File: config.mk
export PLATFORM = asap7
export DESIGN_NAME = time_up_screen_ctrl_flat
export DESIGN_NICKNAME = d
export VERILOG_FILES = /design/src/rtl/time_up_screen_ctrl_if.sv /design/src/rtl/time_up_screen_ctrl.sv /design/src/flat_wrapper.sv
export SDC_FILE = /design/constraint.sdc
export NUM_CORES = 1
export LEC_CHECK = 0
export BUFFER_PORTS_ARGS = -buffer_cell BUFx2_ASAP7_75t_R
export CAP_MARGIN = 20
export CORE_MARGIN = 1
export CORE_UTILIZATION = 45
export CORNER = BC
export DETAILED_ROUTE_END_ITERATION = 10
export PLACE_DENSITY = 0.61
export SLEW_MARGIN = 40
export SYNTH_ARGS = -nofsm -noshare
export SYNTH_HDL_FRONTEND = slang
export SYNTH_SLANG_ARGS = --single-unit
File: constraint.sdc
# times in ps, capacitances in fF
create_clock -name clk -period 1343 [get_ports clk]
set_input_delay 134.3 -clock clk [delete_from_list [all_inputs] [get_ports clk]]
set_output_delay 134.3 -clock clk [all_outputs]
set_load 2 [all_outputs]
File: src/rtl/time_up_screen_ctrl_if.sv
`default_nettype none
// +----------------------------------------------------------------------------+
// | Module      : time_up_screen_ctrl_if                                       |
// | Description : Control, status and VGA pixel-path signals of the            |
// |               end-of-round "TIME / IS / UP" overlay controller.            |
// | Revision    : 1.0  initial release                                         |
// +----------------------------------------------------------------------------+
interface time_up_screen_ctrl_if;
  // Round control inputs (levels)
  logic        start;
  logic        pause;
  logic        ack;
  // VGA scan position
  logic [8:0]  row;
  logic [9:0]  col;
  // Glyph addressing towards the letter ROM / colour mux
  logic [4:0]  letter;
  logic [12:0] pixel;
  logic        overlay_en;
  // Game-clock status
  logic [7:0]  time_left;
  logic        time_up;
  logic [1:0]  state;

  // Driver side: game logic and VGA timing generator
  modport master (
    output start, pause, ack, row, col,
    input  letter, pixel, overlay_en, time_left, time_up, state
  );

  // Controller side
  modport slave (
    input  start, pause, ack, row, col,
    output letter, pixel, overlay_en, time_left, time_up, state
  );
endinterface
`default_nettype wire

File: src/rtl/time_up_screen_ctrl.sv
`default_nettype none
// +----------------------------------------------------------------------------+
// | Module      : time_up_screen_ctrl                                          |
// | Description : Round countdown (IDLE -> RUNNING -> TIMEUP), blinking        |
// |               "TIME / IS / UP" overlay and 50x50 glyph ROM addressing.     |
// | Revision    : 1.0  initial release                                         |
// +----------------------------------------------------------------------------+
module time_up_screen_ctrl #(
  parameter int CLK_HZ       = 50_000_000,
  parameter int GAME_SECONDS = 120,
  parameter int BLINK_HALF   = 12_500_000
) (
  input  logic                  clk,
  input  logic                  resetn,
  time_up_screen_ctrl_if.slave  bus
);

  localparam int c_presc_w = (CLK_HZ > 1) ? $clog2(CLK_HZ) : 1;
  localparam int c_blink_w = (BLINK_HALF > 1) ? $clog2(BLINK_HALF) : 1;

  localparam logic [c_presc_w-1:0] c_presc_max  = c_presc_w'(CLK_HZ - 1);
  localparam logic [c_presc_w-1:0] c_presc_one  = c_presc_w'(1);
  localparam logic [c_blink_w-1:0] c_blink_max  = c_blink_w'(BLINK_HALF - 1);
  localparam logic [c_blink_w-1:0] c_blink_one  = c_blink_w'(1);
  localparam logic [7:0]           c_game_secs  = 8'(GAME_SECONDS);
  localparam logic [4:0]           c_blank      = 5'd31;

  typedef enum logic [1:0] {
    S_IDLE    = 2'b00,
    S_RUNNING = 2'b01,
    S_TIMEUP  = 2'b10
  } state_t;

  state_t                 r_state;
  logic [7:0]             r_time_left;
  logic [c_presc_w-1:0]   r_prescaler;
  logic [c_blink_w-1:0]   r_blink_cnt;
  logic                   r_blink_on;
  logic                   r_time_up;

  logic [4:0]             r_letter;
  logic [12:0]            r_pixel;
  logic                   r_overlay_en;

  logic                   w_inside;
  logic [4:0]             w_letter;
  logic [8:0]             w_rbase;
  logic [9:0]             w_cbase;
  logic [12:0]            w_pixel;

  // Round sequencer: countdown prescaler, expiry pulse and blink timer
  always_ff @(posedge clk or negedge resetn) begin
    if (!resetn) begin
      r_state     <= S_IDLE;
      r_time_left <= c_game_secs;
      r_prescaler <= '0;
      r_blink_cnt <= '0;
      r_blink_on  <= 1'b1;
      r_time_up   <= 1'b0;
    end else begin
      r_time_up <= 1'b0;
      case (r_state)
        S_IDLE: begin
          if (bus.start) begin
            r_state     <= S_RUNNING;
            r_prescaler <= '0;
            r_time_left <= c_game_secs;
          end
        end
        S_RUNNING: begin
          // A high pause freezes the prescaler, which also freezes time_left
          if (!bus.pause) begin
            if (r_prescaler == c_presc_max) begin
              r_prescaler <= '0;
              if (r_time_left > 8'd1) begin
                r_time_left <= r_time_left - 8'd1;
              end else begin
                r_time_left <= 8'd0;
                r_state     <= S_TIMEUP;
                r_time_up   <= 1'b1;
                r_blink_cnt <= '0;
                r_blink_on  <= 1'b1;
              end
            end else begin
              r_prescaler <= r_prescaler + c_presc_one;
            end
          end
        end
        S_TIMEUP: begin
          if (r_blink_cnt == c_blink_max) begin
            r_blink_cnt <= '0;
            r_blink_on  <= ~r_blink_on;
          end else begin
            r_blink_cnt <= r_blink_cnt + c_blink_one;
          end
          // ack takes priority; start is only looked at once back in IDLE
          if (bus.ack) begin
            r_state     <= S_IDLE;
            r_time_left <= c_game_secs;
          end
        end
        default: r_state <= S_IDLE;
      endcase
    end
  end

  // Glyph map: locate the cell under (row,col) and its top-left corner
  always_comb begin
    w_inside = 1'b0;
    w_letter = c_blank;
    w_rbase  = 9'd0;
    w_cbase  = 10'd0;
    if (bus.row >= 9'd190 && bus.row <= 9'd239) begin
      w_rbase = 9'd190;
      if (bus.col >= 10'd170 && bus.col <= 10'd369) begin
        w_inside = 1'b1;
        if (bus.col <= 10'd219) begin
          w_letter = 5'd19;  w_cbase = 10'd170;   // T
        end else if (bus.col <= 10'd269) begin
          w_letter = 5'd8;   w_cbase = 10'd220;   // I
        end else if (bus.col <= 10'd319) begin
          w_letter = 5'd12;  w_cbase = 10'd270;   // M
        end else begin
          w_letter = 5'd4;   w_cbase = 10'd320;   // E
        end
      end
    end else if (bus.row >= 9'd240 && bus.row <= 9'd289) begin
      w_rbase = 9'd240;
      if (bus.col >= 10'd220 && bus.col <= 10'd319) begin
        w_inside = 1'b1;
        if (bus.col <= 10'd269) begin
          w_letter = 5'd8;   w_cbase = 10'd220;   // I
        end else begin
          w_letter = 5'd18;  w_cbase = 10'd270;   // S
        end
      end
    end else if (bus.row >= 9'd290 && bus.row <= 9'd339) begin
      w_rbase = 9'd290;
      if (bus.col >= 10'd220 && bus.col <= 10'd319) begin
        w_inside = 1'b1;
        if (bus.col <= 10'd269) begin
          w_letter = 5'd20;  w_cbase = 10'd220;   // U
        end else begin
          w_letter = 5'd15;  w_cbase = 10'd270;   // P
        end
      end
    end
  end

  // Index is rebuilt from the cell bases each pixel, so it cannot drift
  assign w_pixel = w_inside
                 ? (({4'd0, bus.row} - {4'd0, w_rbase}) * 13'd50
                    + ({3'd0, bus.col} - {3'd0, w_cbase}))
                 : 13'd0;

  // Pixel path register: one clock behind row/col, cleared at once by reset
  always_ff @(posedge clk or negedge resetn) begin
    if (!resetn) begin
      r_letter     <= c_blank;
      r_pixel      <= 13'd0;
      r_overlay_en <= 1'b0;
    end else begin
      r_letter     <= w_letter;
      r_pixel      <= w_pixel;
      r_overlay_en <= w_inside & (r_state == S_TIMEUP) & r_blink_on;
    end
  end

  assign bus.letter     = r_letter;
  assign bus.pixel      = r_pixel;
  assign bus.overlay_en = r_overlay_en;
  assign bus.time_left  = r_time_left;
  assign bus.time_up    = r_time_up;
  assign bus.state      = r_state;

endmodule
`default_nettype wire

File: src/flat_wrapper.sv
// flat-port wrapper written by rule: the top's interface ports become plain ports
module time_up_screen_ctrl_flat 
#(
  parameter int CLK_HZ       = 50_000_000,
  parameter int GAME_SECONDS = 120,
  parameter int BLINK_HALF   = 12_500_000
)
  (clk, resetn, bus_start, bus_pause, bus_ack, bus_row, bus_col, bus_letter, bus_pixel, bus_overlay_en, bus_time_left, bus_time_up, bus_state);
  time_up_screen_ctrl_if bus_i ();
  input  logic clk;
  input  logic resetn;
  input wire logic [$bits(bus_i.start)-1:0] bus_start;
  input wire logic [$bits(bus_i.pause)-1:0] bus_pause;
  input wire logic [$bits(bus_i.ack)-1:0] bus_ack;
  input wire logic [$bits(bus_i.row)-1:0] bus_row;
  input wire logic [$bits(bus_i.col)-1:0] bus_col;
  output wire logic [$bits(bus_i.letter)-1:0] bus_letter;
  output wire logic [$bits(bus_i.pixel)-1:0] bus_pixel;
  output wire logic [$bits(bus_i.overlay_en)-1:0] bus_overlay_en;
  output wire logic [$bits(bus_i.time_left)-1:0] bus_time_left;
  output wire logic [$bits(bus_i.time_up)-1:0] bus_time_up;
  output wire logic [$bits(bus_i.state)-1:0] bus_state;
  assign bus_i.start = bus_start;
  assign bus_i.pause = bus_pause;
  assign bus_i.ack = bus_ack;
  assign bus_i.row = bus_row;
  assign bus_i.col = bus_col;
  assign bus_letter = bus_i.letter;
  assign bus_pixel = bus_i.pixel;
  assign bus_overlay_en = bus_i.overlay_en;
  assign bus_time_left = bus_i.time_left;
  assign bus_time_up = bus_i.time_up;
  assign bus_state = bus_i.state;
  time_up_screen_ctrl #(.CLK_HZ(CLK_HZ), .GAME_SECONDS(GAME_SECONDS), .BLINK_HALF(BLINK_HALF)) u_core (.clk(clk), .resetn(resetn), .bus(bus_i));
endmodule
==> results of run 1 <==
## state kept, by name (all words and copies together), names as in the netlist
| signal | cells |
|---|---|
| u_core.bus.time_left | 8 |
| u_core.r_prescaler | 26 |
| u_core.r_blink_on | 1 |
| u_core.r_blink_cnt | 24 |
| u_core.bus.letter | 5 |
| u_core.bus.overlay_en | 1 |
| u_core.bus.pixel | 12 |
| u_core.bus.time_up | 1 |
| u_core.bus.state | 2 |
## logic make-up (layout without fill, tap and decap cells)
| kind of cell | count (synthesis) | after routing | synth area share, % |
|---|---|---|---|
| AOI/OAI and AO/OA | 140 | 140 | 17.9 |
| xor gates and xnor gates | 49 | 49 | 9.16 |
| adders and majority gates | 21 | 21 | 4.31 |
| buffers and inverters | 96 | 141 | 5.89 |
| DFF | 80 | 80 | 35.3 |
| other | 2 | 81 | 0.102 |
| and+or+nand+nor | 248 | 248 | 27.3 |
## critical path, stage by stage
cell                  delay (ps)
BUFx2_ASAP7_75t_R             21
OA21x2_ASAP7_75t_R            21
OA21x2_ASAP7_75t_R            18
OR4x1_ASAP7_75t_R             49
OR3x1_ASAP7_75t_R             28
NAND2x1_ASAP7_75t_R            8
AO32x1_ASAP7_75t_R            25
FAx1_ASAP7_75t_R             102
XNOR2x2_ASAP7_75t_R           37
XNOR2x2_ASAP7_75t_R           23
INVx1_ASAP7_75t_R              6
OR3x1_ASAP7_75t_R             25
AO22x1_ASAP7_75t_R            21
AO21x1_ASAP7_75t_R            17
FAx1_ASAP7_75t_R              21
FAx1_ASAP7_75t_R              54
NAND2x1_ASAP7_75t_R           21
NAND2x1_ASAP7_75t_R           18
AOI211x1_ASAP7_75t_R          17
OR2x2_ASAP7_75t_R             22
OR4x1_ASAP7_75t_R             29
OAI21x1_ASAP7_75t_R            7
## synthesized netlist by cell type (2+ instances only)
cell and n:
AND2x2_ASAP7_75t_R 45, XOR2x2_ASAP7_75t_R 17, OR4x1_ASAP7_75t_R 13, AND4x2_ASAP7_75t_R 2, OR4x2_ASAP7_75t_R 7, INVx1_ASAP7_75t_R 70, AO32x1_ASAP7_75t_R 3, AND5x1_ASAP7_75t_R 3
OR5x1_ASAP7_75t_R 2, INVx2_ASAP7_75t_R 2, XNOR2x2_ASAP7_75t_R 31, AOI21x1_ASAP7_75t_R 17, OR3x4_ASAP7_75t_R 9, OA222x2_ASAP7_75t_R 2, OA21x2_ASAP7_75t_R 25, OR2x2_ASAP7_75t_R 18
OR3x1_ASAP7_75t_R 35, AO21x1_ASAP7_75t_R 49, MAJx2_ASAP7_75t_R 8, AOI211x1_ASAP7_75t_R 4, OAI22x1_ASAP7_75t_R 3, BUFx2_ASAP7_75t_R 21, BUFx3_ASAP7_75t_R 2, NAND2x1_ASAP7_75t_R 40
AND3x1_ASAP7_75t_R 40, DFFASRHQNx1_ASAP7_75t_R 80, NOR2x1_ASAP7_75t_R 17, FAx1_ASAP7_75t_R 13, OAI21x1_ASAP7_75t_R 22, AO22x1_ASAP7_75t_R 3, OR3x2_ASAP7_75t_R 2, OA211x2_ASAP7_75t_R 6
NOR3x1_ASAP7_75t_R 3, AND4x1_ASAP7_75t_R 7
## cell type report
class,instances,area [µm²],share of cell area (%)
Tie cell,81,3.54,3.69
Clock buffer,12,1.40,1.46
Clock inverter,4,0.321,0.334
Inverter,72,3.18,3.31
Timing Repair Buffer,53,3.88,4.04
Tap cell,100,2.92,3.04
Sequential cell,80,30.3,31.6
Multi-Input combinational cell,458,50.5,52.6
## report_power, final
group | internal (µW) | switching [µW]
Sequential | 69.7 | 8.14
Clock | 27.0 | 32.3
Combinational | 63.4 | 58.0
## layer usage
layer | vias up | track usage, %
M1 | 2297 | -
M2 | 3409 | 19.3
M3 | 256 | 15.7
M4 | 31 | 2.50
M5 | 0 | 2.00
M6 | 0 | 0
M7 | - | 0
## how the worst max path moves through the flow
stage	from	end	slack, ps	cells after the start
after global routing	bus_row[5]	u_core.bus.pixel[10]	631	19
after global placement	bus_row[3]	u_core.bus.pixel[10]	612	22
after floorplan	bus_row[5]	u_core.bus.pixel[10]	658	20
after detailed placement	bus_row[3]	u_core.bus.pixel[10]	601	22
final	bus_row[3]	u_core.bus.pixel[10]	648	22
after CTS	bus_row[3]	u_core.bus.pixel[10]	651	22
## per-stage QoR
step | worst slack [ps] | utilization (%) | power (µW) | cells | area (µm²)
2_1_floorplan | 658 | - | 188 | 715 | 89.4
3_3_place_gp | 612 | 50.7 | 200 | 844 | 94.3
3_5_place_dp | 601 | 50.7 | 201 | 844 | 94.3
4_1_cts | 651 | 51.7 | 260 | 860 | 96.0
5_1_grt | 631 | 51.7 | 268 | 860 | 96.0
6_report | 648 | 51.7 | 259 | 860 | 96.0
==> flow_summary.html, run 1 <==
<table>
<tr><th>Metric</th><th>Value</th></tr>
<tr><th colspan="2">Logic synthesis</th></tr>
<tr><td>Synth top area share</td><td>35.3%</td></tr>
<tr><td>Post-synth top area cell</td><td>DFFASRHQNx1_ASAP7_75t_R</td></tr>
<tr><td>Total standard cell area after synthesis</td><td>85.9 µm²</td></tr>
<tr><td>Number of library cell types mapped by synthesis</td><td>49</td></tr>
<tr><td>Synthesis Warnings</td><td>1</td></tr>
<tr><td>Total of flip-flops plus latches after synthesis</td><td>80</td></tr>
<tr><td>Most used flip-flop cell after synthesis</td><td>DFFASRHQNx1_ASAP7_75t_R</td></tr>
<tr><td>Sequential element share of the synthesized area</td><td>35.3%</td></tr>
<tr><td>Instance count of the mapped netlist</td><td>636</td></tr>
<tr><td>Post-Syn Area per Cell</td><td>0.135 µm²</td></tr>
<tr><td>Fraction of registers with async set/reset</td><td>100%</td></tr>
<tr><td>Synth area leaders</td><td>DFFASRHQNx1_ASAP7_75t_R (35%), XNOR2x2_ASAP7_75t_R (5.8%), AO21x1_ASAP7_75t_R (5.0%)</td></tr>
<tr><th colspan="2">Timing</th></tr>
<tr><td>Hold violation total from the final report</td><td>0</td></tr>
<tr><td>Portion of the clock cycle consumed by the worst path in the final layout</td><td>51.8%</td></tr>
<tr><td>Total negative slack</td><td>0 ps</td></tr>
<tr><td>Slew Limit Fails</td><td>0</td></tr>
<tr><td>Slew at the pin closest to its max-slew limit</td><td>157 ps</td></tr>
<tr><td>Timing-limited maximum frequency</td><td>1.44 GHz</td></tr>
<tr><td>Tightest hold margin</td><td>40.0 ps</td></tr>
<tr><td>Skew final</td><td>4.38 ps</td></tr>
<tr><td>Unrepaired setup endpoints after global routing</td><td>no</td></tr>
<tr><td>Time the worst path needs with I/O delays and setup</td><td>695 ps</td></tr>
<tr><td>Slew Limit Headroom</td><td>50.8%</td></tr>
<tr><td>Final setup violation count</td><td>0</td></tr>
<tr><th colspan="2">Worst hold path</th></tr>
<tr><td>Number of cells traversed by the worst hold path</td><td>1</td></tr>
<tr><td>Terminating pin of the worst hold path</td><td>u_core.r_blink_cnt[2]</td></tr>
<tr><td>Class of the tightest hold or removal check</td><td>reg2reg</td></tr>
<tr><td>Worst Min Path Start</td><td>u_core.r_blink_cnt[2]</td></tr>
<tr><th colspan="2">Floorplan</th></tr>
<tr><td>Area of the die</td><td>250 µm²</td></tr>
<tr><td>Count of standard-cell rows</td><td>50</td></tr>
<tr><td>Horizontal die dimension</td><td>15.8 µm</td></tr>
<tr><td>Starting density of the core</td><td>46.2%</td></tr>
<tr><td>Core Footprint</td><td>186 µm²</td></tr>
<tr><td>Total I/O pin count</td><td>54</td></tr>
<tr><td>Die Height</td><td>15.8 µm</td></tr>
<tr><th colspan="2">Detailed routing</th></tr>
<tr><td>Routed via count divided by cell count</td><td>6.97</td></tr>
<tr><td>Post-DRT Antenna Nets</td><td>0</td></tr>
<tr><td>Top routing layer in use</td><td>M5</td></tr>
<tr><td>Post-route DRC violation count</td><td>0</td></tr>
<tr><td>M2 WL</td><td>654 µm</td></tr>
<tr><td>Wire length on M3</td><td>785 µm</td></tr>
<tr><td>Vias after detailed routing</td><td>5993</td></tr>
<tr><td>WL per Instance</td><td>1.86 µm</td></tr>
<tr><td>Number of design-rule violations left by the first detailed-router iteration</td><td>131</td></tr>
<tr><td>Amount of wire on M4 after detailed routing</td><td>123 µm</td></tr>
<tr><td>Total wire length</td><td>1600 µm</td></tr>
<tr><td>First-pass iteration count of the detailed router</td><td>4</td></tr>
<tr><th colspan="2">Global routing</th></tr>
<tr><td>Vias in the first global route</td><td>5654</td></tr>
<tr><td>First-pass GRT wire length</td><td>2660 µm</td></tr>
<tr><td>Global Route Usage Sum</td><td>8.08%</td></tr>
<tr><td>Largest net degree at the start of global routing</td><td>44</td></tr>
<tr><td>Remaining Overflow, GRT</td><td>0</td></tr>
<tr><th colspan="2">Place</th></tr>
<tr><td>Routability congestion estimate</td><td>0.568</td></tr>
<tr><td>Number of buffers inserted by port buffering</td><td>52</td></tr>
<tr><td>Placed wire-length estimate</td><td>1230 µm</td></tr>
<tr><th colspan="2">Worst setup path</th></tr>
<tr><td>Worst Setup Start Kind</td><td>input pin</td></tr>
<tr><td>Worst r2r src</td><td>u_core.bus.time_left[1]</td></tr>
<tr><td>Worst Setup End Kind</td><td>flip-flop</td></tr>
<tr><td>Cells on worst reg2reg path</td><td>11</td></tr>
<tr><td>Kind of critical path</td><td>in2reg</td></tr>
<tr><td>CP arrival</td><td>728 ps</td></tr>
<tr><td>Worst R2R Setup Slack</td><td>928 ps</td></tr>
<tr><td>Capture point of the worst reg-to-reg path</td><td>u_core.r_blink_cnt[21]</td></tr>
<tr><td>Required @ worst endpoint</td><td>1376 ps</td></tr>
<tr><td>Largest fanout on the critical path</td><td>12</td></tr>
<tr><th colspan="2">Power and ir drop</th></tr>
<tr><td>Static leakage</td><td>0.0541 µW</td></tr>
<tr><td>IR drop worst, VDD</td><td>0.870 mV</td></tr>
<tr><td>Power density over the cells</td><td>2690 nW/µm²</td></tr>
<tr><th colspan="2">Clock network</th></tr>
<tr><td>Longest Clk Path Bufs</td><td>2</td></tr>
<tr><td>Post-cts hold buffer count</td><td>0</td></tr>
<tr><td>Post-CTS Setup Repair Bufs</td><td>0</td></tr>
<tr><td>Number of buffers created by CTS</td><td>9</td></tr>
<tr><td>CTS H-tree lvls</td><td>3</td></tr>
<tr><td>Post-cts repair resize count</td><td>0</td></tr>
<tr><td>Sinks on Clock Net</td><td>80</td></tr>
<tr><td>TritonCTS clock tree</td><td>built</td></tr>
<tr><td>Clk Tree Root Cell</td><td>BUFx4_ASAP7_75t_R</td></tr>
<tr><td>Clock edge transition at the registers on the reported setup and hold paths</td><td>18 ps</td></tr>
<tr><td>Clock Latency Late Sink</td><td>49 ps</td></tr>
<tr><th colspan="2">Cells and area</th></tr>
<tr><td>Leading cell types in the layout, fill and taps excluded</td><td>DFFASRHQNx1_ASAP7_75t_R (80), TIEHIx1_ASAP7_75t_R (80), INVx1_ASAP7_75t_R (70)</td></tr>
<tr><td>Fillers</td><td>1026</td></tr>
<tr><td>Count of inserted antenna diode cells</td><td>0</td></tr>
<tr><td>Share of layout cells above drive strength 1</td><td>32.9%</td></tr>
<tr><td>Number of nets at the end of the flow</td><td>792</td></tr>
<tr><td>Area overhead of the layout relative to synthesis</td><td>11.7%</td></tr>
<tr><th colspan="2">Outcome</th></tr>
<tr><td>Outcome</td><td>completed</td></tr>
<tr><th colspan="2">Flow run</th></tr>
<tr><td>Max-cap violations</td><td>0</td></tr>
</table>
No activity file was read; power rests on OpenSTA's default activity.
==> run 2: changes to the inputs <==
ABC_AREA = 1   (was default)
PLACE_DENSITY = 0.63   (was 0.61)
clock period = 625 ps   (was 1343 ps; I/O delays follow)
==> run 2 against run 1 <==
Cell count increased by 15%. Via count increased by 5.7%. Combinational power increased to 3.6 times the previous value. Highest routed layer unchanged. Core utilization increased by 0.27 points. Clock skew increased by 0.18 ps. Wire length increased by 1.6%. Critical path type unchanged. Die area increased by 6.3%.
==> flow_summary.html, run 2 <==
<table>
<tr><th>Metric</th><th>Value</th></tr>
<tr><th colspan="2">Clock network</th></tr>
<tr><td>Post-cts hold buffer count</td><td>0</td></tr>
<tr><td>Clock edge transition at the registers on the reported setup and hold paths</td><td>20 ps</td></tr>
<tr><td>Longest Clk Path Bufs</td><td>2</td></tr>
<tr><td>Clock Latency Late Sink</td><td>49 ps</td></tr>
<tr><td>Post-CTS Setup Repair Bufs</td><td>0</td></tr>
<tr><td>Clk Tree Root Cell</td><td>BUFx4_ASAP7_75t_R</td></tr>
<tr><td>TritonCTS clock tree</td><td>built</td></tr>
<tr><td>Post-cts repair resize count</td><td>0</td></tr>
<tr><td>Sinks on Clock Net</td><td>80</td></tr>
<tr><td>CTS H-tree lvls</td><td>3</td></tr>
<tr><td>Number of buffers created by CTS</td><td>9</td></tr>
<tr><th colspan="2">Place</th></tr>
<tr><td>Placed instance count</td><td>972</td></tr>
<tr><td>Worst slack at placement</td><td>24.9 ps</td></tr>
<tr><td>Standard cell area after detailed placement</td><td>102 µm²</td></tr>
<tr><td>Placed wire-length estimate</td><td>1340 µm</td></tr>
<tr><td>Routability congestion estimate</td><td>0.556</td></tr>
<tr><td>Number of buffers inserted by port buffering</td><td>52</td></tr>
<tr><th colspan="2">Detailed routing</th></tr>
<tr><td>Number of design-rule violations left by the first detailed-router iteration</td><td>113</td></tr>
<tr><td>Amount of wire on M4 after detailed routing</td><td>70 µm</td></tr>
<tr><td>Vias after detailed routing</td><td>6333</td></tr>
<tr><td>Post-route DRC violation count</td><td>0</td></tr>
<tr><td>First-pass iteration count of the detailed router</td><td>3</td></tr>
<tr><td>WL per Instance</td><td>1.64 µm</td></tr>
<tr><td>M2 WL</td><td>645 µm</td></tr>
<tr><td>Post-DRT Antenna Nets</td><td>0</td></tr>
<tr><td>Routed via count divided by cell count</td><td>6.40</td></tr>
<tr><td>Wire length on M3</td><td>856 µm</td></tr>
<tr><td>Total wire length</td><td>1630 µm</td></tr>
<tr><th colspan="2">Logic synthesis</th></tr>
<tr><td>Most used flip-flop cell after synthesis</td><td>DFFASRHQNx1_ASAP7_75t_R</td></tr>
<tr><td>Synthesis Warnings</td><td>1</td></tr>
<tr><td>Count leader, synth</td><td>INVx1_ASAP7_75t_R</td></tr>
<tr><td>Instance count of the mapped netlist</td><td>747</td></tr>
<tr><td>Number of library cell types mapped by synthesis</td><td>41</td></tr>
<tr><td>Synth area leaders</td><td>DFFASRHQNx1_ASAP7_75t_R (33%), NAND2x1_ASAP7_75t_R (7.3%), INVx1_ASAP7_75t_R (7.3%)</td></tr>
<tr><td>Commonest cells in the netlist</td><td>INVx1_ASAP7_75t_R (153), DFFASRHQNx1_ASAP7_75t_R (80), NAND2x1_ASAP7_75t_R (77)</td></tr>
<tr><td>Sequential element share of the synthesized area</td><td>32.9%</td></tr>
<tr><td>Total standard cell area after synthesis</td><td>92.2 µm²</td></tr>
<tr><td>Fraction of registers with async set/reset</td><td>100%</td></tr>
<tr><td>Post-synth top area cell</td><td>DFFASRHQNx1_ASAP7_75t_R</td></tr>
<tr><td>Total of flip-flops plus latches after synthesis</td><td>80</td></tr>
<tr><td>Post-Syn Area per Cell</td><td>0.123 µm²</td></tr>
<tr><td>Synth top area share</td><td>32.9%</td></tr>
<tr><th colspan="2">Outcome</th></tr>
<tr><td>Outcome</td><td>completed</td></tr>
<tr><th colspan="2">Cells and area</th></tr>
<tr><td>Final std cell area, no fill</td><td>104 µm²</td></tr>
<tr><td>Number of nets at the end of the flow</td><td>918</td></tr>
<tr><td>Non-filler instance count after layout</td><td>989</td></tr>
<tr><td>Largest register by flop count</td><td>u_core.r_prescaler</td></tr>
<tr><td>Fillers</td><td>1151</td></tr>
<tr><td>Area overhead of the layout relative to synthesis</td><td>12.8%</td></tr>
<tr><td>Leading cell types in the layout, fill and taps excluded</td><td>INVx1_ASAP7_75t_R (153), DFFASRHQNx1_ASAP7_75t_R (80), TIEHIx1_ASAP7_75t_R (80)</td></tr>
<tr><td>Count of inserted antenna diode cells</td><td>0</td></tr>
<tr><td>Util after Layout</td><td>51.9%</td></tr>
<tr><td>Leading cell type in the layout, fill and taps excluded</td><td>INVx1_ASAP7_75t_R</td></tr>
<tr><td>Share of layout cells above drive strength 1</td><td>20.6%</td></tr>
<tr><td>Number of flip-flops in the largest register</td><td>26</td></tr>
<tr><th colspan="2">Worst setup path</th></tr>
<tr><td>Worst Setup Start Kind</td><td>input pin</td></tr>
<tr><td>CP arrival</td><td>580 ps</td></tr>
<tr><td>Critical path, cell by cell</td><td>BUFx2 &gt; NOR2x2 &gt; AOI21x1 &gt; NOR2x2 &gt; NAND2x2 &gt; AOI21x1 &gt; FAx1 &gt; XOR2x2 &gt; INVx1 &gt; XOR2x2 &gt; FAx1 &gt; INVx1 &gt; OAI21x1 &gt; AO22x1 &gt; OA21x2 &gt; FAx1 &gt; FAx1 &gt; INVx1 &gt; FAx1 &gt; INVx1 &gt; OAI21x1 &gt; AOI21x1</td></tr>
<tr><td>Critical Path Max Stage Delay</td><td>62 ps</td></tr>
<tr><td>Cells on worst reg2reg path</td><td>12</td></tr>
<tr><td>Required @ worst endpoint</td><td>659 ps</td></tr>
<tr><td>Slowest cell on the critical path</td><td>FAx1_ASAP7_75t_R</td></tr>
<tr><td>Worst Setup End Kind</td><td>flip-flop</td></tr>
<tr><td>Library cell appearing most often on the critical path</td><td>FAx1_ASAP7_75t_R</td></tr>
<tr><td>Largest fanout on the critical path</td><td>7</td></tr>
<tr><td>Kind of critical path</td><td>in2reg</td></tr>
<tr><th colspan="2">Timing</th></tr>
<tr><td>Final setup violation count</td><td>0</td></tr>
<tr><td>Skew final</td><td>4.56 ps</td></tr>
<tr><td>Slew at the pin closest to its max-slew limit</td><td>92.7 ps</td></tr>
<tr><td>Setup ws final</td><td>79.0 ps</td></tr>
<tr><td>Hold violation total from the final report</td><td>0</td></tr>
<tr><td>Portion of the clock cycle consumed by the worst path in the final layout</td><td>87.4%</td></tr>
<tr><td>Unrepaired setup endpoints after global routing</td><td>no</td></tr>
<tr><td>Slew Limit Fails</td><td>0</td></tr>
<tr><td>Time the worst path needs with I/O delays and setup</td><td>546 ps</td></tr>
<tr><td>Timing-limited maximum frequency</td><td>1.83 GHz</td></tr>
<tr><td>Total negative slack</td><td>0 ps</td></tr>
<tr><td>Slew Limit Headroom</td><td>71.0%</td></tr>
<tr><th colspan="2">Global routing</th></tr>
<tr><td>Remaining Overflow, GRT</td><td>0</td></tr>
<tr><td>Largest net degree at the start of global routing</td><td>50</td></tr>
<tr><td>Global Route Usage Sum</td><td>7.78%</td></tr>
<tr><td>Vias in the first global route</td><td>5925</td></tr>
<tr><td>First-pass GRT wire length</td><td>2740 µm</td></tr>
<tr><th colspan="2">Floorplan</th></tr>
<tr><td>Total I/O pin count</td><td>54</td></tr>
<tr><td>Count of standard-cell rows</td><td>52</td></tr>
<tr><td>Area of the die</td><td>266 µm²</td></tr>
<tr><td>Core Footprint</td><td>200 µm²</td></tr>
<tr><td>Starting density of the core</td><td>46.1%</td></tr>
<tr><td>Horizontal die dimension</td><td>16.3 µm</td></tr>
<tr><td>Die Height</td><td>16.3 µm</td></tr>
<tr><th colspan="2">Power and ir drop</th></tr>
<tr><td>Sequential power share</td><td>32.6%</td></tr>
<tr><td>Internal portion of total power</td><td>458 µW</td></tr>
<tr><td>Power density over the cells</td><td>7990 nW/µm²</td></tr>
<tr><td>IR drop worst, VDD</td><td>2.45 mV</td></tr>
<tr><td>Combinational share of power</td><td>52.6%</td></tr>
<tr><td>Portion of total power attributed to the clock network</td><td>14.8%</td></tr>
<tr><td>Static leakage</td><td>0.0549 µW</td></tr>
<tr><td>Switching power</td><td>372 µW</td></tr>
<tr><td>Switching portion of total power</td><td>44.8%</td></tr>
<tr><th colspan="2">Worst hold path</th></tr>
<tr><td>Class of the tightest hold or removal check</td><td>in2async</td></tr>
<tr><th colspan="2">Flow run</th></tr>
<tr><td>Max-cap violations</td><td>0</td></tr>
</table>
-- run 2: kinds of logic after synthesis --
| family | Yosys count | synth area share, % |
|---|---|---|
| simple gates | 291 | 31.0 |
| buf+inv | 174 | 9.11 |
| compound gates | 160 | 19.3 |
| flops | 80 | 32.9 |
| xor+xnor | 26 | 4.54 |
| fa+ha+maj | 14 | 3.02 |
| other cells | 2 | 0.0949 |
-- run 2: power by group through the flow --
stage	combinational, µW	clock [µW]	sequential, µW
floorplan	384	0	269
global placement	434	0	276
detailed placement	437	0	276
CTS	437	126	271
global route	459	131	275
finish	436	123	271
-- run 2: critical path, delay by kind of cell --
kind            cells  cell delay (ps)
compound gates      7              121
xor+xnor            2               66
fa+ha+maj           5              172
buf+inv             5              101
simple gates        3               51
-- run 2: cell type report --
| class | count | area, µm² | area share, % |
|---|---|---|---|
| multi-input cells | 491 | 53.4 | 51.3 |
| flip-flops and latches | 80 | 30.3 | 29.2 |
| inverters | 160 | 7.14 | 6.87 |
| repair buffers | 58 | 4.72 | 4.54 |
| tie cells | 81 | 3.54 | 3.41 |
| well taps | 104 | 3.03 | 2.92 |
| clock buffers | 10 | 1.15 | 1.11 |
| clock inverters | 5 | 0.671 | 0.645 |
-- run 2: per-layer routing --
metal | up-vias | global-route usage (%) | share of wire [%]
M4 | 59 | 1.62 | 4.3
M2 | 3530 | 17.2 | 40
M1 | 2552 | - | -
M7 | - | 0 | 0
M5 | 0 | 2.14 | 3.3
M3 | 192 | 16.7 | 53
M6 | 0 | 0 | 0
-- run 2: final timing paths --
path	to	slack, ps	startpoint
max	u_core.bus.pixel[10]	79	bus_row[6]
min	u_core.r_blink_cnt[13]	14	resetn
max reg2reg	u_core.r_blink_cnt[12]	246	u_core.r_prescaler[1]
min reg2reg	u_core.r_blink_cnt[21]	40	u_core.r_blink_cnt[21]
max in group asynchronous	u_core.bus.time_left[6]	504	resetn
min in group clk	u_core.bus.pixel[0]	27	bus_col[0]
-- run 2: metrics by stage --
step / hold slack [ps] / power [µW]
finish: 13.5 / 830
global route: 11.2 / 865
CTS: 25.6 / 834
detailed placement: 40.6 / 713
global placement: 40.0 / 710
floorplan: 36.7 / 653
==> run 3: changes to the inputs <==
CTS_CLUSTER_DIAMETER = 20   (was default)
RECOVER_POWER = 50   (was default)
==> run 3 against run 2 <==
Count of clock-buffer cells in the layout unchanged. Core utilization shrank 0.26 points. Sequential power is essentially flat. Sequential share of layout area up 0.15 points. Worst hold slack got worse by 4.9 ps. Worst setup slack worse by 5.0 ps. Clock power about the same. Combinational power hardly changed. Via count hardly changed. First-iteration DRC count rose by 0.88%. Critical path type unchanged. Critical endpoint unchanged. Largest power group unchanged.
==> flow_summary.html, run 3 (synthesized netlist as in run 2, its figures left out) <==
<table>
<tr><th>Metric</th><th>Value</th></tr>
<tr><th colspan="2">Outcome</th></tr>
<tr><td>Outcome</td><td>completed</td></tr>
<tr><th colspan="2">Timing</th></tr>
<tr><td>Skew final</td><td>4.56 ps</td></tr>
<tr><td>Unrepaired setup endpoints after global routing</td><td>no</td></tr>
<tr><td>Time the worst path needs with I/O delays and setup</td><td>551 ps</td></tr>
<tr><td>Slew at the pin closest to its max-slew limit</td><td>120 ps</td></tr>
<tr><td>Timing-limited maximum frequency</td><td>1.81 GHz</td></tr>
<tr><td>Hold violation total from the final report</td><td>0</td></tr>
<tr><td>Total negative slack</td><td>0 ps</td></tr>
<tr><td>Slew Limit Fails</td><td>0</td></tr>
<tr><td>Setup ws final</td><td>74.0 ps</td></tr>
<tr><td>Portion of the clock cycle consumed by the worst path in the final layout</td><td>88.2%</td></tr>
<tr><td>Final setup violation count</td><td>0</td></tr>
<tr><td>Slew Limit Headroom</td><td>62.5%</td></tr>
<tr><th colspan="2">Detailed routing</th></tr>
<tr><td>Amount of wire on M4 after detailed routing</td><td>69 µm</td></tr>
<tr><td>Wire length on M3</td><td>857 µm</td></tr>
<tr><td>Vias after detailed routing</td><td>6339</td></tr>
<tr><td>First-pass iteration count of the detailed router</td><td>3</td></tr>
<tr><td>WL per Instance</td><td>1.64 µm</td></tr>
<tr><td>Routed via count divided by cell count</td><td>6.41</td></tr>
<tr><td>Post-DRT Antenna Nets</td><td>0</td></tr>
<tr><td>Total wire length</td><td>1630 µm</td></tr>
<tr><td>M2 WL</td><td>645 µm</td></tr>
<tr><td>Post-route DRC violation count</td><td>0</td></tr>
<tr><td>Number of design-rule violations left by the first detailed-router iteration</td><td>114</td></tr>
<tr><th colspan="2">Clock network</th></tr>
<tr><td>Post-cts repair resize count</td><td>0</td></tr>
<tr><td>Clk Tree Root Cell</td><td>BUFx4_ASAP7_75t_R</td></tr>
<tr><td>CTS H-tree lvls</td><td>3</td></tr>
<tr><td>TritonCTS clock tree</td><td>built</td></tr>
<tr><td>Number of buffers created by CTS</td><td>9</td></tr>
<tr><td>Longest Clk Path Bufs</td><td>2</td></tr>
<tr><td>Post-CTS Setup Repair Bufs</td><td>0</td></tr>
<tr><td>Clock edge transition at the registers on the reported setup and hold paths</td><td>20 ps</td></tr>
<tr><td>Clock Latency Late Sink</td><td>49 ps</td></tr>
<tr><td>Post-cts hold buffer count</td><td>0</td></tr>
<tr><td>Sinks on Clock Net</td><td>80</td></tr>
<tr><th colspan="2">Place</th></tr>
<tr><td>Number of buffers inserted by port buffering</td><td>52</td></tr>
<tr><td>Worst slack at placement</td><td>24.9 ps</td></tr>
<tr><td>Placed wire-length estimate</td><td>1340 µm</td></tr>
<tr><td>Routability congestion estimate</td><td>0.556</td></tr>
<tr><th colspan="2">Power and ir drop</th></tr>
<tr><td>Portion of total power attributed to the clock network</td><td>14.8%</td></tr>
<tr><td>Switching portion of total power</td><td>44.8%</td></tr>
<tr><td>Internal portion of total power</td><td>457 µW</td></tr>
<tr><td>Power density over the cells</td><td>8010 nW/µm²</td></tr>
<tr><td>Static leakage</td><td>0.0542 µW</td></tr>
<tr><td>IR drop worst, VDD</td><td>2.45 mV</td></tr>
<tr><td>Combinational share of power</td><td>52.5%</td></tr>
<tr><td>Switching power</td><td>371 µW</td></tr>
<tr><td>Sequential power share</td><td>32.7%</td></tr>
<tr><th colspan="2">Floorplan</th></tr>
<tr><td>Core Footprint</td><td>200 µm²</td></tr>
<tr><td>Starting density of the core</td><td>46.1%</td></tr>
<tr><td>Horizontal die dimension</td><td>16.3 µm</td></tr>
<tr><td>Total I/O pin count</td><td>54</td></tr>
<tr><td>Count of standard-cell rows</td><td>52</td></tr>
<tr><td>Area of the die</td><td>266 µm²</td></tr>
<tr><td>Die Height</td><td>16.3 µm</td></tr>
<tr><th colspan="2">Worst setup path</th></tr>
<tr><td>Capture point of the worst reg-to-reg path</td><td>u_core.r_blink_cnt[12]</td></tr>
<tr><td>CP arrival</td><td>585 ps</td></tr>
<tr><td>CP Capture Point</td><td>u_core.bus.pixel[10]</td></tr>
<tr><td>Worst Setup End Kind</td><td>flip-flop</td></tr>
<tr><td>Kind of critical path</td><td>in2reg</td></tr>
<tr><td>Required @ worst endpoint</td><td>659 ps</td></tr>
<tr><td>Largest fanout on the critical path</td><td>6</td></tr>
<tr><td>Cells on worst reg2reg path</td><td>12</td></tr>
<tr><td>Worst R2R Setup Slack</td><td>246 ps</td></tr>
<tr><td>Worst r2r src</td><td>u_core.r_prescaler[1]</td></tr>
<tr><td>Origin of the worst setup path</td><td>bus_row[5]</td></tr>
<tr><td>Worst Setup Start Kind</td><td>input pin</td></tr>
<tr><th colspan="2">Flow run</th></tr>
<tr><td>Max-cap violations</td><td>0</td></tr>
<tr><th colspan="2">Cells and area</th></tr>
<tr><td>Count of inserted antenna diode cells</td><td>0</td></tr>
<tr><td>Leading cell types in the layout, fill and taps excluded</td><td>INVx1_ASAP7_75t_R (154), DFFASRHQNx1_ASAP7_75t_R (80), TIEHIx1_ASAP7_75t_R (80)</td></tr>
<tr><td>Fillers</td><td>1156</td></tr>
<tr><td>Largest register by flop count</td><td>u_core.r_prescaler</td></tr>
<tr><td>Leading cell type in the layout, fill and taps excluded</td><td>INVx1_ASAP7_75t_R</td></tr>
<tr><td>Number of flip-flops in the largest register</td><td>26</td></tr>
<tr><td>Share of layout cells above drive strength 1</td><td>20.3%</td></tr>
<tr><td>Area overhead of the layout relative to synthesis</td><td>12.2%</td></tr>
<tr><td>Util after Layout</td><td>51.7%</td></tr>
<tr><td>Number of nets at the end of the flow</td><td>918</td></tr>
<tr><th colspan="2">Global routing</th></tr>
<tr><td>Largest net degree at the start of global routing</td><td>50</td></tr>
<tr><td>Vias in the first global route</td><td>5925</td></tr>
<tr><td>Global Route Usage Sum</td><td>7.78%</td></tr>
<tr><td>Remaining Overflow, GRT</td><td>0</td></tr>
<tr><td>First-pass GRT wire length</td><td>2740 µm</td></tr>
<tr><th colspan="2">Worst hold path</th></tr>
<tr><td>Class of the tightest hold or removal check</td><td>in2async</td></tr>
</table>
## run 3: changes by cell type in the layout (fill, tap and decap cells not counted)
cell | previous run | this run
BUFx3_ASAP7_75t_R | 4 | 3
INVx1_ASAP7_75t_R | 153 | 154
BUFx12f_ASAP7_75t_R | 1 | 0
BUFx16f_ASAP7_75t_R | 1 | 0
NAND2x1_ASAP7_75t_R | 77 | 78
INVx2_ASAP7_75t_R | 4 | 3
NAND2x2_ASAP7_75t_R | 8 | 7
BUFx2_ASAP7_75t_R | 52 | 55
## run 3: power by group through the flow
stage | sequential, µW | clock (µW) | combinational (µW)
final | 271 | 123 | 435
after global routing | 275 | 131 | 458
after CTS | 271 | 126 | 437
after detailed placement | 276 | 0 | 437
after global placement | 276 | 0 | 434
after floorplan | 269 | 0 | 384
## run 3: how the worst min path moves through the flow
stage | start | end | slack [ps] | cells after the start
floorplan | resetn | u_core.bus.letter[0] | 37 | 0
global placement | u_core.r_blink_cnt[21] | u_core.r_blink_cnt[21] | 40 | 1
detailed placement | u_core.r_blink_cnt[21] | u_core.r_blink_cnt[21] | 41 | 1
CTS | bus_col[0] | u_core.bus.pixel[0] | 26 | 3
global route | resetn | u_core.r_blink_cnt[7] | 6 | 1
finish | resetn | u_core.r_blink_cnt[13] | 9 | 1
## run 3: metal layers
| layer | up-vias | share of wire (%) | GRT usage (%) |
|---|---|---|---|
| M7 | - | 0 | 0 |
| M6 | 0 | 0 | 0 |
| M5 | 0 | 3.3 | 2.14 |
| M4 | 59 | 4.2 | 1.62 |
| M3 | 189 | 53 | 16.7 |
| M2 | 3539 | 40 | 17.2 |
| M1 | 2552 | - | - |
## run 3: per-stage QoR
stage	cell area, µm²	power (µW)	cells	hold slack, ps
CTS	103	834	987	25.6
global route	103	864	989	6.24
floorplan	95.6	653	826	36.7
global placement	102	710	972	40.0
detailed placement	102	713	972	40.6
finish	103	829	989	8.62
## run 3: worst max-delay path: stages
cell and delay, ps:
BUFx2_ASAP7_75t_R 21, NAND2x1_ASAP7_75t_R 21, INVx1_ASAP7_75t_R 14, NAND2x1_ASAP7_75t_R 15, NOR2x2_ASAP7_75t_R 11, NOR2x2_ASAP7_75t_R 16, AOI21x1_ASAP7_75t_R 20, FAx1_ASAP7_75t_R 22
XOR2x2_ASAP7_75t_R 36, INVx1_ASAP7_75t_R 17, XOR2x2_ASAP7_75t_R 30, FAx1_ASAP7_75t_R 62, INVx1_ASAP7_75t_R 27, OAI21x1_ASAP7_75t_R 19, AO22x1_ASAP7_75t_R 21, OA21x2_ASAP7_75t_R 18
FAx1_ASAP7_75t_R 20, FAx1_ASAP7_75t_R 19, INVx1_ASAP7_75t_R 13, FAx1_ASAP7_75t_R 49, INVx1_ASAP7_75t_R 23, OAI21x1_ASAP7_75t_R 13, AOI21x1_ASAP7_75t_R 9
## run 3: final cells by class
| class | count | area (µm²) | share of cell area [%] |
|---|---|---|---|
| clock inverters | 5 | 0.671 | 0.648 |
| tie cells | 81 | 3.54 | 3.43 |
| multi-input cells | 491 | 53.3 | 51.5 |
| well taps | 104 | 3.03 | 2.93 |
| flip-flops and latches | 80 | 30.3 | 29.3 |
| repair buffers | 58 | 4.27 | 4.13 |
| clock buffers | 10 | 1.15 | 1.11 |
| inverters | 160 | 7.13 | 6.89 |
